### config.mk
export PLATFORM = ihp-sg13g2
export DESIGN_NAME = fpga_serial_tx
export DESIGN_NICKNAME = d
export VERILOG_FILES = /design/src/rtl/fpga_serial_tx.sv
export SDC_FILE = /design/constraint.sdc
export NUM_CORES = 1
export LEC_CHECK = 0
export BUFFER_PORTS_ARGS = -buffer_cell sg13g2_buf_2
export CORE_MARGIN = 20
export CORE_UTILIZATION = 50
export CTS_BUF_LIST = sg13g2_buf_4 sg13g2_buf_8
export DETAILED_ROUTE_END_ITERATION = 8
export MAX_ROUTING_LAYER = Metal4
export PLACE_DENSITY = 0.7
export RECOVER_POWER = 50
export SYNTH_ARGS = -nofsm -noshare
export SYNTH_HDL_FRONTEND = slang
export SYNTH_SLANG_ARGS = --single-unit
export TNS_END_PERCENT = 100
### constraint.sdc
create_clock -name clk -period 1.35 [get_ports clk]
set_input_delay 0.27 -clock clk [delete_from_list [all_inputs] [get_ports clk]]
set_output_delay 0.27 -clock clk [all_outputs]
set_load 0.005 [all_outputs]
### src/rtl/fpga_serial_tx.sv
// Serial transmitter for the FPGA-to-FPGA link.
// Sends a DATA_W-bit word (plus optional even parity) one bit per four-phase
// txValid/ack handshake. Every handshake wait is bounded by a timeout, and the
// frame is restarted up to MAX_RETRY times before error is pulsed.
module fpga_serial_tx #(
  parameter int unsigned DATA_W    = 8,
  parameter int unsigned PARITY_EN = 0,
  parameter int unsigned LSB_FIRST = 1,
  parameter int unsigned TIMEOUT   = 255,
  parameter int unsigned MAX_RETRY = 3
) (
  input  logic              clk,
  input  logic              resetN,
  input  logic              start,
  input  logic [DATA_W-1:0] data,
  input  logic              ack,
  output logic              busy,
  output logic              txData,
  output logic              txValid,
  output logic              txLast,
  output logic              done,
  output logic              error
);

  localparam int unsigned FRAME_W = DATA_W + PARITY_EN;
  localparam int unsigned CNT_W   = $clog2(FRAME_W);
  localparam int unsigned TIM_W   = $clog2(TIMEOUT);
  localparam int unsigned RTY_W   = (MAX_RETRY > 0) ? $clog2(MAX_RETRY + 1) : 1;

  localparam logic [CNT_W-1:0] LAST_BIT = CNT_W'(FRAME_W - 1);
  localparam logic [TIM_W-1:0] TIM_LAST = TIM_W'(TIMEOUT - 1);
  localparam logic [RTY_W-1:0] RTY_MAX  = RTY_W'(MAX_RETRY);

  typedef enum logic [2:0] {
    IDLE,
    REQ,
    REL,
    DONE,
    RETRY,
    FAIL
  } stateT;

  stateT              state;
  logic [DATA_W-1:0]  hold;
  logic [FRAME_W-1:0] shreg;
  logic [CNT_W-1:0]   bitCnt;
  logic [TIM_W-1:0]   timer;
  logic [RTY_W-1:0]   retryCnt;
  logic               ackMeta;
  logic               ackS;
  logic [FRAME_W-1:0] loadFrame;
  logic [FRAME_W-1:0] retryFrame;

  // Bit 0 of the frame is always the next bit on the wire; parity sits at the top.
  function automatic logic [FRAME_W-1:0] buildFrame(input logic [DATA_W-1:0] d);
    logic [FRAME_W-1:0] f;
    f = '0;
    f[DATA_W-1:0] = (LSB_FIRST != 0) ? d : {<<{d}};
    if (PARITY_EN != 0) f[FRAME_W-1] = ^d;
    return f;
  endfunction

  // Frame images for a fresh accept and for a retry restart.
  always_comb begin
    loadFrame  = buildFrame(data);
    retryFrame = buildFrame(hold);
  end

  // Control FSM, datapath, ack synchroniser and registered outputs.
  always_ff @(posedge clk or negedge resetN) begin
    if (!resetN) begin
      state    <= IDLE;
      hold     <= '0;
      shreg    <= '0;
      bitCnt   <= '0;
      timer    <= '0;
      retryCnt <= '0;
      ackMeta  <= 1'b0;
      ackS     <= 1'b0;
      busy     <= 1'b0;
      txData   <= 1'b0;
      txValid  <= 1'b0;
      txLast   <= 1'b0;
      done     <= 1'b0;
      error    <= 1'b0;
    end else begin
      ackMeta <= ack;
      ackS    <= ackMeta;
      case (state)
        IDLE: begin
          if (start) begin
            hold     <= data;
            shreg    <= loadFrame;
            bitCnt   <= '0;
            retryCnt <= '0;
            timer    <= '0;
            busy     <= 1'b1;
            txValid  <= 1'b1;
            txData   <= loadFrame[0];
            txLast   <= 1'b0;
            state    <= REQ;
          end
        end
        REQ: begin
          if (ackS) begin
            txValid <= 1'b0;
            txLast  <= 1'b0;
            timer   <= '0;
            state   <= REL;
          end else if (timer == TIM_LAST) begin
            txValid <= 1'b0;
            txLast  <= 1'b0;
            timer   <= '0;
            if (retryCnt < RTY_MAX) begin
              retryCnt <= retryCnt + 1'b1;
              shreg    <= retryFrame;
              bitCnt   <= '0;
              state    <= RETRY;
            end else begin
              error <= 1'b1;
              state <= FAIL;
            end
          end else begin
            timer <= timer + 1'b1;
          end
        end
        REL: begin
          if (!ackS) begin
            timer <= '0;
            if (bitCnt == LAST_BIT) begin
              done  <= 1'b1;
              state <= DONE;
            end else begin
              shreg   <= shreg >> 1;
              bitCnt  <= bitCnt + 1'b1;
              txData  <= shreg[1];
              txLast  <= (bitCnt + 1'b1 == LAST_BIT);
              txValid <= 1'b1;
              state   <= REQ;
            end
          end else if (timer == TIM_LAST) begin
            timer <= '0;
            if (retryCnt < RTY_MAX) begin
              retryCnt <= retryCnt + 1'b1;
              shreg    <= retryFrame;
              bitCnt   <= '0;
              state    <= RETRY;
            end else begin
              error <= 1'b1;
              state <= FAIL;
            end
          end else begin
            timer <= timer + 1'b1;
          end
        end
        RETRY: begin
          if (!ackS) begin
            timer   <= '0;
            txValid <= 1'b1;
            txData  <= shreg[0];
            txLast  <= 1'b0;
            state   <= REQ;
          end else if (timer == TIM_LAST) begin
            timer <= '0;
            error <= 1'b1;
            state <= FAIL;
          end else begin
            timer <= timer + 1'b1;
          end
        end
        DONE: begin
          done  <= 1'b0;
          busy  <= 1'b0;
          state <= IDLE;
        end
        FAIL: begin
          error <= 1'b0;
          busy  <= 1'b0;
          state <= IDLE;
        end
        default: state <= IDLE;
      endcase
    end
  end

endmodule
### ihp-sg13g2_excerpts/config.mk
# From ihp-sg13g2/config.mk (excerpt)
# A value set with ?= is a default, which the design's own settings replace.
export DONT_USE_CELLS += \
sg13g2_lgcp_1 \
sg13g2_sighold \
sg13g2_slgcp_1 \
sg13g2_dfrbp_2
export IO_PLACER_V ?= Metal2
export IO_PLACER_H ?= Metal3
export MIN_ROUTING_LAYER    ?= Metal2
export MAX_ROUTING_LAYER    ?= Metal5
### ihp-sg13g2_excerpts/tech.lef
# From ihp-sg13g2/lef/sg13g2_tech.lef (excerpt)
LAYER Metal1
  TYPE ROUTING ;
  DIRECTION HORIZONTAL ;
  PITCH 0.42 ;
  WIDTH 0.16 ;
END Metal1
LAYER Metal2
  TYPE ROUTING ;
  DIRECTION VERTICAL ;
  PITCH 0.48 ;
  WIDTH 0.20 ;
END Metal2
LAYER Metal3
  TYPE ROUTING ;
  DIRECTION HORIZONTAL ;
  PITCH 0.42 ;
  WIDTH 0.20 ;
END Metal3
LAYER Metal4
  TYPE ROUTING ;
  DIRECTION VERTICAL ;
  PITCH 0.48 ;
  WIDTH 0.20 ;
END Metal4
LAYER Metal5
  TYPE ROUTING ;
  DIRECTION HORIZONTAL ;
  PITCH 0.42 ;
  WIDTH 0.20 ;
END Metal5
# From ihp-sg13g2/lef/sg13g2_stdcell.lef (excerpt)
SITE CoreSite
  CLASS CORE ;
  SIZE 0.48 BY 3.78 ;
END CoreSite
### ihp-sg13g2_excerpts/setRC.tcl
# From ihp-sg13g2/setRC.tcl (excerpt)
# Resistance in kohm and capacitance in pF, per um of wire. Final timing uses extracted values instead.
set_layer_rc -layer Metal2 -resistance 2.53519E-03 -capacitance 1.69121E-04
set_layer_rc -layer Metal3 -resistance 1.54329E-03 -capacitance 1.82832E-04
set_layer_rc -layer Metal4 -resistance 6.31424E-04 -capacitance 1.66454E-04
set_layer_rc -layer Metal5 -resistance 6.84051E-04 -capacitance 8.57431E-05
set_wire_rc -signal -resistance 2.07259E-03 -capacitance 1.73072E-04
set_wire_rc -clock -resistance 2.48603E-03 -capacitance 1.44812E-04
### ihp-sg13g2_excerpts/cells.lib
/* An excerpt, not the whole library; the values are those that the flow read. Cells: for some kinds
   of gate, the type with the most instances after synthesis. It also covers part of the worst setup
   path after synthesis. Some of that path's arcs have their delay table, with only the index points
   near the path's slews and loads. Where several tables fit an arc's edges, the slowest sets its
   delay; tables that set no delay on this path are left out. Everything else is left out. */
/* ihp-sg13g2/lib/sg13g2_stdcell_typ_1p20V_25C.lib */
library (sg13g2_stdcell_typ_1p20V_25C) {
  delay_model : table_lookup;
  capacitive_load_unit (1,pf);
  leakage_power_unit : "1pW";
  time_unit : "1ns";
  voltage_unit : "1V";
  nom_temperature : 25;
  nom_voltage : 1.2;
  operating_conditions (sg13g2_stdcell_typ_1p20V_25C) {
    process : 1;
    temperature : 25;
    voltage : 1.2;
  }
  lu_table_template (TIMING_DELAY_7x7ds1) {
    variable_1 : input_net_transition;
    variable_2 : total_output_net_capacitance;
  }
  cell (sg13g2_a21o_1) {
    area : 12.7008;
    pin (X) {
      direction : "output";
      function : "((A1*A2)+B1)";
      timing () {
        related_pin : "A2";
        timing_sense : positive_unate;
        timing_type : combinational;
        when : "!B1";
        cell_fall (TIMING_DELAY_7x7ds1) {
          index_1 ("0.0186, 0.0966");
          index_2 ("0.001, 0.0234, 0.039");
          values ( \
            "0.100553, 0.165033, 0.201213", \
            "0.131804, 0.196942, 0.23306" \
          );
        }
      }
    }
    pin (A1) {
      direction : "input";
      capacitance : 0.00271758;
    }
    pin (A2) {
      direction : "input";
      capacitance : 0.00280734;
    }
    pin (B1) {
      direction : "input";
      capacitance : 0.00263163;
    }
  }
  cell (sg13g2_a21oi_1) {
    area : 9.072;
    cell_leakage_power : 114.477;
    pin (Y) {
      direction : "output";
      function : "!((A1*A2)+B1)";
    }
    pin (A1) {
      direction : "input";
      capacitance : 0.00301392;
    }
    pin (A2) {
      direction : "input";
      capacitance : 0.00304949;
    }
    pin (B1) {
      direction : "input";
      capacitance : 0.00287829;
    }
  }
  cell (sg13g2_and2_1) {
    area : 9.072;
    cell_leakage_power : 137.61;
    pin (X) {
      direction : "output";
      function : "(A*B)";
    }
    pin (A) {
      direction : "input";
      capacitance : 0.00254256;
    }
    pin (B) {
      direction : "input";
      capacitance : 0.00253612;
    }
  }
  cell (sg13g2_and4_1) {
    area : 14.5152;
    pin (X) {
      direction : "output";
      function : "(A*B*C*D)";
      timing () {
        related_pin : "A";
        timing_sense : positive_unate;
        timing_type : combinational;
        cell_rise (TIMING_DELAY_7x7ds1) {
          index_1 ("0.0186, 0.0966");
          index_2 ("0.001, 0.0234");
          values ( \
            "0.113783, 0.19665", \
            "0.14386, 0.227413" \
          );
        }
      }
      timing () {
        related_pin : "D";
        timing_sense : positive_unate;
        timing_type : combinational;
        cell_rise (TIMING_DELAY_7x7ds1) {
          index_1 ("0.0186, 0.0966, 0.174");
          index_2 ("0.001, 0.0234");
          values ( \
            "0.139669, 0.222515", \
            "0.167619, 0.250848", \
            "0.188147, 0.272422" \
          );
        }
      }
    }
    pin (A) {
      direction : "input";
      capacitance : 0.00236977;
    }
    pin (B) {
      direction : "input";
      capacitance : 0.00249579;
    }
    pin (C) {
      direction : "input";
      capacitance : 0.00249119;
    }
    pin (D) {
      direction : "input";
      capacitance : 0.00249915;
    }
  }
  cell (sg13g2_buf_8) {
    area : 23.5872;
    pin (X) {
      direction : "output";
      function : "A";
      timing () {
        related_pin : "A";
        timing_sense : positive_unate;
        timing_type : combinational;
        cell_fall (TIMING_DELAY_7x7ds1) {
          index_1 ("0.0186, 0.0966");
          index_2 ("0.001, 0.1872, 0.312");
          values ( \
            "0.0630408, 0.128584, 0.164302", \
            "0.100198, 0.166951, 0.202729" \
          );
        }
      }
    }
    pin (A) {
      direction : "input";
      capacitance : 0.00856578;
    }
  }
  cell (sg13g2_dfrbpq_1) {
    area : 48.9888;
    cell_leakage_power : 510.516;
    pin (Q) {
      direction : "output";
      function : "IQ";
      timing () {
        related_pin : "CLK";
        timing_sense : non_unate;
        timing_type : rising_edge;
        cell_rise (TIMING_DELAY_7x7ds1) {
          index_1 ("0.0186, 0.0966");
          index_2 ("0.001, 0.0234, 0.039");
          values ( \
            "0.156312, 0.221556, 0.264872", \
            "0.193883, 0.259702, 0.303134" \
          );
        }
      }
    }
    pin (CLK) {
      direction : "input";
      capacitance : 0.00276968;
    }
    pin (D) {
      direction : "input";
      capacitance : 0.00141962;
    }
    pin (RESET_B) {
      direction : "input";
      capacitance : 0.00508666;
    }
    ff (IQ,IQN) {
      clear : "RESET_B'";
      clocked_on : "CLK";
      next_state : "D";
    }
  }
  cell (sg13g2_nor2b_2) {
    area : 12.7008;
    pin (Y) {
      direction : "output";
      function : "!(A+!B_N)";
      timing () {
        related_pin : "A";
        timing_sense : negative_unate;
        timing_type : combinational;
        cell_fall (TIMING_DELAY_7x7ds1) {
          index_1 ("0.0186, 0.0966");
          index_2 ("0.001, 0.0468, 0.078");
          values ( \
            "0.0200522, 0.0762119, 0.112291", \
            "0.0392955, 0.122412, 0.161426" \
          );
        }
      }
    }
    pin (A) {
      direction : "input";
      capacitance : 0.00567165;
    }
    pin (B_N) {
      direction : "input";
      capacitance : 0.00268047;
    }
  }
  cell (sg13g2_or2_1) {
    area : 9.072;
    pin (X) {
      direction : "output";
      function : "(A+B)";
      timing () {
        related_pin : "B";
        timing_sense : positive_unate;
        timing_type : combinational;
        cell_fall (TIMING_DELAY_7x7ds1) {
          index_1 ("0.0186, 0.0966, 0.174");
          index_2 ("0.001, 0.0234");
          values ( \
            "0.0860163, 0.150795", \
            "0.117977, 0.183621", \
            "0.140645, 0.207804" \
          );
        }
      }
    }
    pin (A) {
      direction : "input";
      capacitance : 0.00246875;
    }
    pin (B) {
      direction : "input";
      capacitance : 0.00229712;
    }
  }
}
## Word level (Yosys, flattened, before mapping)

Cells that the tools add are included.
W data, S select, Z words.

| storage, ports and cells | value |
|---|---|
| output and inout port bits | 6 |
| bits of input ports | 12 |
| word-level logic and storage cells | 120 |
| register bits | 40 |

| cells by class | value |
|---|---|
| eq/ne operators | 20 |
| reductions and logical operators | 20 |
| multiplexer cells | 62 |
| $add $sub $neg | 3 |
| order comparisons | 1 |

Operators with widths:

| kind | number |
|---|---|
| $mux W8 | 10 |
| $pmux W8 S3 | 2 |
| $mux W3 | 12 |
| $mux W1 | 23 |
| $ne A2 B2 Y1 const B | 9 |
| $eq A3 B3 Y1 const B | 4 |
| $mux W2 | 6 |
| $pmux W1 S4 | 3 |
| $pmux W3 S4 | 1 |
| $reduce_and A5 Y1 | 2 |
| $ne A3 B3 Y1 const B | 3 |
| $pmux W3 S3 | 1 |
| $reduce_bool A3 Y1 | 3 |
| $add A8 B1 Y8 const B | 1 |
| $eq A8 B8 Y1 const B | 1 |
| $reduce_and A2 Y1 | 4 |
| $reduce_and A4 Y1 | 2 |
| $reduce_bool A4 Y1 | 2 |
| $eq A3 B2 Y1 const B | 2 |
| $pmux W2 S3 | 1 |
| $reduce_and A6 Y1 | 1 |
| $pmux W1 S2 | 2 |
| $reduce_bool A2 Y1 | 2 |
| $reduce_or A2 Y1 | 2 |
| other kinds (7) | 7 |

## Depth between registers and ports, before layout

| logic depth | value |
|---|---|
| word-level depth | 5 |
| mapped depth | 8 |
| gate-level depth less buffers | 5 |

## Worst setup path before layout

Ideal clock, no wire load.

| timing | value |
|---|---|
| path type | reg-to-reg |
| start point | reg timer[1] |
| end point | reg shreg[1] |
| required time | 1.231 ns |
| arrival time | 1.030 ns |
| period minus slack after synthesis | 1.149 ns |
| cell stages (with the launch flop) | 9 |
| slack | 0.201 ns |
| path buffers | 3 |
| cell sequence | dfrbpq_1 -> and4_1 -> buf_8 -> and4_1 -> buf_8 -> nor2b_2 -> or2_1 -> buf_8 -> a21o_1 |

| between the ends | value |
|---|---|
| word-level cells in the longest chain between the ends | 4 |
| elaborated cells between the ends (all ways) | 5 |
| classes of those cells | 1 x eq/ne; 4 x mux |

Ends and longest elaborated chain:

| what | RTL line | text |
|---|---|---|
| start: declaration | 47 | `logic [TIM_W-1:0] timer;` |
| start signal: assignment | 124 | `timer <= timer + 1'b1;` |
| start signal: assignment | 153 | `timer <= timer + 1'b1;` |
| start signal: assignment | 168 | `timer <= timer + 1'b1;` |
| $eq A8 B8 Y1 (*) | 110, 141 |  |
| $mux W8 (*) | n/a |  |
| $mux W8, on equally long branches | n/a |  |
| $pmux W8 S3 (*) | n/a |  |
| end signal: assignment | 116 | `shreg <= retryFrame;` |
| end signal: assignment | 134 | `shreg <= shreg >> 1;` |
| end signal: assignment | 145 | `shreg <= retryFrame;` |
| end: declaration | 45 | `logic [FRAME_W-1:0] shreg;` |

Every way passes the cells marked *; elsewhere a longest branch is shown, timed or not. The select of a mux whose other input is x is not followed.
A chain may end at the register's enable or synchronous reset.

## Worst setup path after layout

| timing | value |
|---|---|
| start point | reg state[1] |
| end point | reg shreg[6] |

| between the ends | value |
|---|---|
| word-level cells in the longest chain between the ends | 3 |
| elaborated cells between the ends (all ways) | 9 |
| classes of those cells | 5 x eq/ne; 1 x mux; 3 x reduce/logical |

Ends and longest elaborated chain:

| what | RTL line | text |
|---|---|---|
| start: declaration | 43 | `stateT state;` |
| start signal: assignment | 72 | `state <= IDLE;` |
| start signal: assignment | 101 | `state <= REQ;` |
| start signal: assignment | 109 | `state <= REL;` |
| $eq A3 B2 Y1, or another cell as far along | 89 | `case (state)` |
| $ne A3 B3 Y1 (no line), or another cell as far along | n/a |  |
| $reduce_and A4 Y1 (no line) | n/a |  |
| end signal: assignment | 93 | `shreg <= loadFrame;` |
| end signal: assignment | 116 |  |
| end signal: assignment | 134 |  |

Parallel ways exist; a longest one is shown, timed or not.

## Use of the excerpt's cells after synthesis

Instances and area:

| cell type | number | total area (µm²) |
|---|---|---|
| dfrbpq_1 | 40 | 1959.6 |
| a21oi_1 | 24 | 217.7 |
| and2_1 | 18 | 163.3 |
| a21o_1 | 14 | 177.8 |
| buf_8 | 6 | 141.5 |
| or2_1 | 4 | 36.3 |
| and4_1 | 3 | 43.5 |
| nor2b_2 | 2 | 25.4 |
| types not in the excerpt (25) | 137 | 1386.1 |
| total | 248 | 4151.2 |

## Worst setup path after synthesis, arc by arc

Ideal clock, no wire load.

| start of the path | value |
|---|---|
| path type | reg-to-reg |
| clock arrival at the launching flip-flop | 0.0000 ns |

Arcs:

| cell type | pins | edge in and out | slew at the input (ns) | fanout | load capacitance (pF) | cell delay (ns) |
|---|---|---|---|---|---|---|
| dfrbpq_1 | CLK to Q | rise to rise | 0.0000 | 5 | 0.0174 | 0.1950 |
| and4_1 | D to X | rise to rise | 0.0801 | 1 | 0.0087 | 0.1903 |
| buf_8 | A to X | rise to rise | 0.0608 | 6 | 0.0170 | 0.0826 |
| and4_1 | A to X | rise to rise | 0.0240 | 1 | 0.0087 | 0.1444 |
| buf_8 | A to X | rise to rise | 0.0608 | 10 | 0.0336 | 0.0892 |
| nor2b_2 | A to Y | rise to fall | 0.0319 | 2 | 0.0047 | 0.0283 |
| or2_1 | B to X | fall to fall | 0.0272 | 1 | 0.0084 | 0.1110 |
| buf_8 | A to X | fall to fall | 0.0437 | 10 | 0.0276 | 0.0844 |
| a21o_1 | A2 to X | fall to fall | 0.0267 | 1 | 0.0014 | 0.1050 |

| at the end point | value |
|---|---|
| arrival time | 1.0303 ns |
| required time | 1.2310 ns |
| slack | 0.2007 ns |

==> run summary <==
outcome: complete, no violations
VDD IR max: 0.00619 V
die width: 131 um
CP Data Required Time: 1460 ps
first-pass GRT wire length: 11,600 um
Worst Hold Endpoint: ackMeta
Max Cap Viol: 0
most frequent cells in the layout: dfrbpq_1, a21oi_1, buf_1
# Taps: 0
wl on Metal2: 3680 um
setup bufs post-CTS: 0
Reg2Reg Setup Slack: 90 ps
Clk pwr share: 0.124
clk_skew: 3.58 ps
row count: 23
DR vias/cell: 6.42
crit path kind: flop to flop
Post-Place Cells: 278
Post-Route WL: 6930 um
Synth cell types: 33
drt wl/cell: 24.1 um
Worst-Skew Late Latency: 220 ps
H-tree depth: 3
Metal4 WL: 188 um
CP endpoint kind: flop
sequential power share: 0.555
slowest stage delay, CP: 280 ps
Die Area: 0.0172 mm2
drc violations: 0
Post-Syn Area per Cell: 16.7 um2
synthesized area: 0.00415 mm2
Initial Utilization: 0.526
Sw Share: 0.267
Post-Route Setup TNS: 0 ps
Slew @ Worst Pin: 283 ps
total track usage: 0.0827
final slew viol count: 0
Post-Syn Instances: 248
Root Buffer: buf_4
Post-DP HPWL: 5270 um
DRT Pass-1 Iters: 4
Final Hold Vio Count: 0
PortBufs: 17
Metal3 routed WL: 3060 um
Sink Count: 40
PD cells: 904 mW/mm2
yosys warns: 1
Worst Path Arrival: 1370 ps
register area share after synthesis: 0.472
CTS max path bufs: 2
CTS Buf Count: 9
remaining antenna violation count: 0
switching pwr: 1.07 mW
Combinational Power Share: 0.322
Slew HR: 0.887
Tcrit/Tclk final: 0.933
Worst setup SP type: flop
initial antenna violation count: 0
slowest CP cell: dfrbpq_1
vias in the first global route: 1,942
GRT Residual Overflow: 0
flops & latches, synth: 40
RSZ-0062 raised after global routing: no
Synth Flop Type: dfrbpq_1
area delta synth->final: 7.12%
max-fanout violation count: 0
hold path cells: 1
Die H: 131 um
fin cells: 287
Final min period: 1260 ps
syn nets: 260
core area: 0.00789 mm2
CP cell instances: buf_2 > nand3b_1 > a21oi_2 > nor2b_2 > or2_1 > buf_4 > a21o_1
IO Pins: 18
Leak: 232 nW
placer congestion estimate: 0.568
most common cell after layout, fill and taps aside: dfrbpq_1
min-delay worst type: input pin to flop
nets: 301
final setup violation count: 0
worst r2r path cells: 7
initial DRC count: 85
Int Pwr: 2.95 mW
R2R Path End: shreg[6]
n_diodes: 0
Reg clk slew, reported paths: 40 ps
via count: 1,842
share of cells above drive strength 1: 0.136
Finished Core Util: 0.564
worst reg2reg startpoint: state[1]
CTS tree: built
CP Max Fanout: 8
Max Freq: 794 MHz
largest net degree at the start of global routing: 9
beginning of the worst hold path: ack
## registers in the layout, summed over array words and instances, names as in the netlist
name	cells
done	1
ackS	1
hold	8
error	1
busy	1
state	3
retryCnt	2
txValid	1
ackMeta	1
timer	8
txData	1
bitCnt	3
txLast	1
shreg	8
## cell type report
cell class                 count  area [um2]
clock buffer                   9         131
inverter                      10        54.4
multi-input combinational    182        1910
timing repair buffer          46         396
fill                         445        3440
sequential                    40        1960
## cells by family (layout without fill, tap and decap cells)
logic type,after synthesis,in the layout,share of synthesized area
XOR/XNOR,7,7,0.0245
buffers and inverters,26,65,0.0691
multiplexers,11,11,0.0481
AND/OR/NAND/NOR,96,96,0.212
AO/OA/AOI/OAI,68,68,0.174
flip-flops,40,40,0.472
## stage by stage
stage               total power, mW  cell area [um2]  hold WS [ps]  worst slack, ps
floorplan                      3.27             4150           184              201
global placement               3.51             4310           186             64.8
detailed placement             3.53             4310           187             54.2
CTS                            4.04             4450           123             49.4
global route                   4.26             4450           108             3.01
finish                         4.02             4450           132             90.4
## Yosys cell counts (3+ instances only)
master / number / area [um2]
dfrbpq_1: 40 / 1960
a21oi_1: 24 / 218
and2_1: 18 / 163
o21ai_1: 17 / 154
nand2_1: 16 / 116
nand3_1: 16 / 145
a21o_1: 14 / 178
nor2_1: 13 / 94.3
mux2_1: 11 / 200
inv_1: 10 / 54.4
a221oi_1: 8 / 116
buf_1: 6 / 43.5
buf_8: 6 / 142
xor2_1: 6 / 87.1
nor2b_1: 5 / 45.4
a22oi_1: 4 / 43.4
nand2b_1: 4 / 36.3
or2_1: 4 / 36.3
and4_1: 3 / 43.5
nor3_1: 3 / 27.2
## worst max-delay path: cells and delay by family, from the launching register on
kind | cells | cell delay [ps]
buffers and inverters | 2 | 270
AOI/OAI and AO/OA | 2 | 220
and+or+nand+nor | 3 | 380
DFF | 1 | 280
## per-layer routing
layer,GRT usage,part of all wire,vias to the layer above
Metal2,0.152,0.53,822
Metal3,0.0911,0.44,35
Metal5,-,0,-
Metal4,0.00191,0.027,0
Metal1,-,-,985
## worst max path at each step
stage | startpoint | to | slack (ps) | cells past startpoint
floorplan | timer[1] | shreg[1] | 200 | 8
detailed placement | timer[1] | shreg[1] | 50 | 6
global route | timer[2] | shreg[7] | 3 | 6
finish | state[1] | shreg[6] | 90 | 7
CTS | timer[2] | shreg[1] | 50 | 6
global placement | timer[1] | shreg[5] | 60 | 6
## power groups by stage
stage               combinational, mW  sequential (mW)  clock, mW
detailed placement               1.28             2.25          0
CTS                              1.29             2.23      0.520
floorplan                        1.08             2.19          0
finish                           1.29             2.23      0.497
global route                     1.43             2.26      0.563
global placement                 1.26             2.24          0
## what timing repair did
item | in CTS | in global routing
resized for setup | 0 | 3
hold buffers | 0 | 0
endpoints found under the hold margin | 0 | 0
setup endpoints to repair | 0 | 10
No activity file was read; power rests on OpenSTA's default activity.
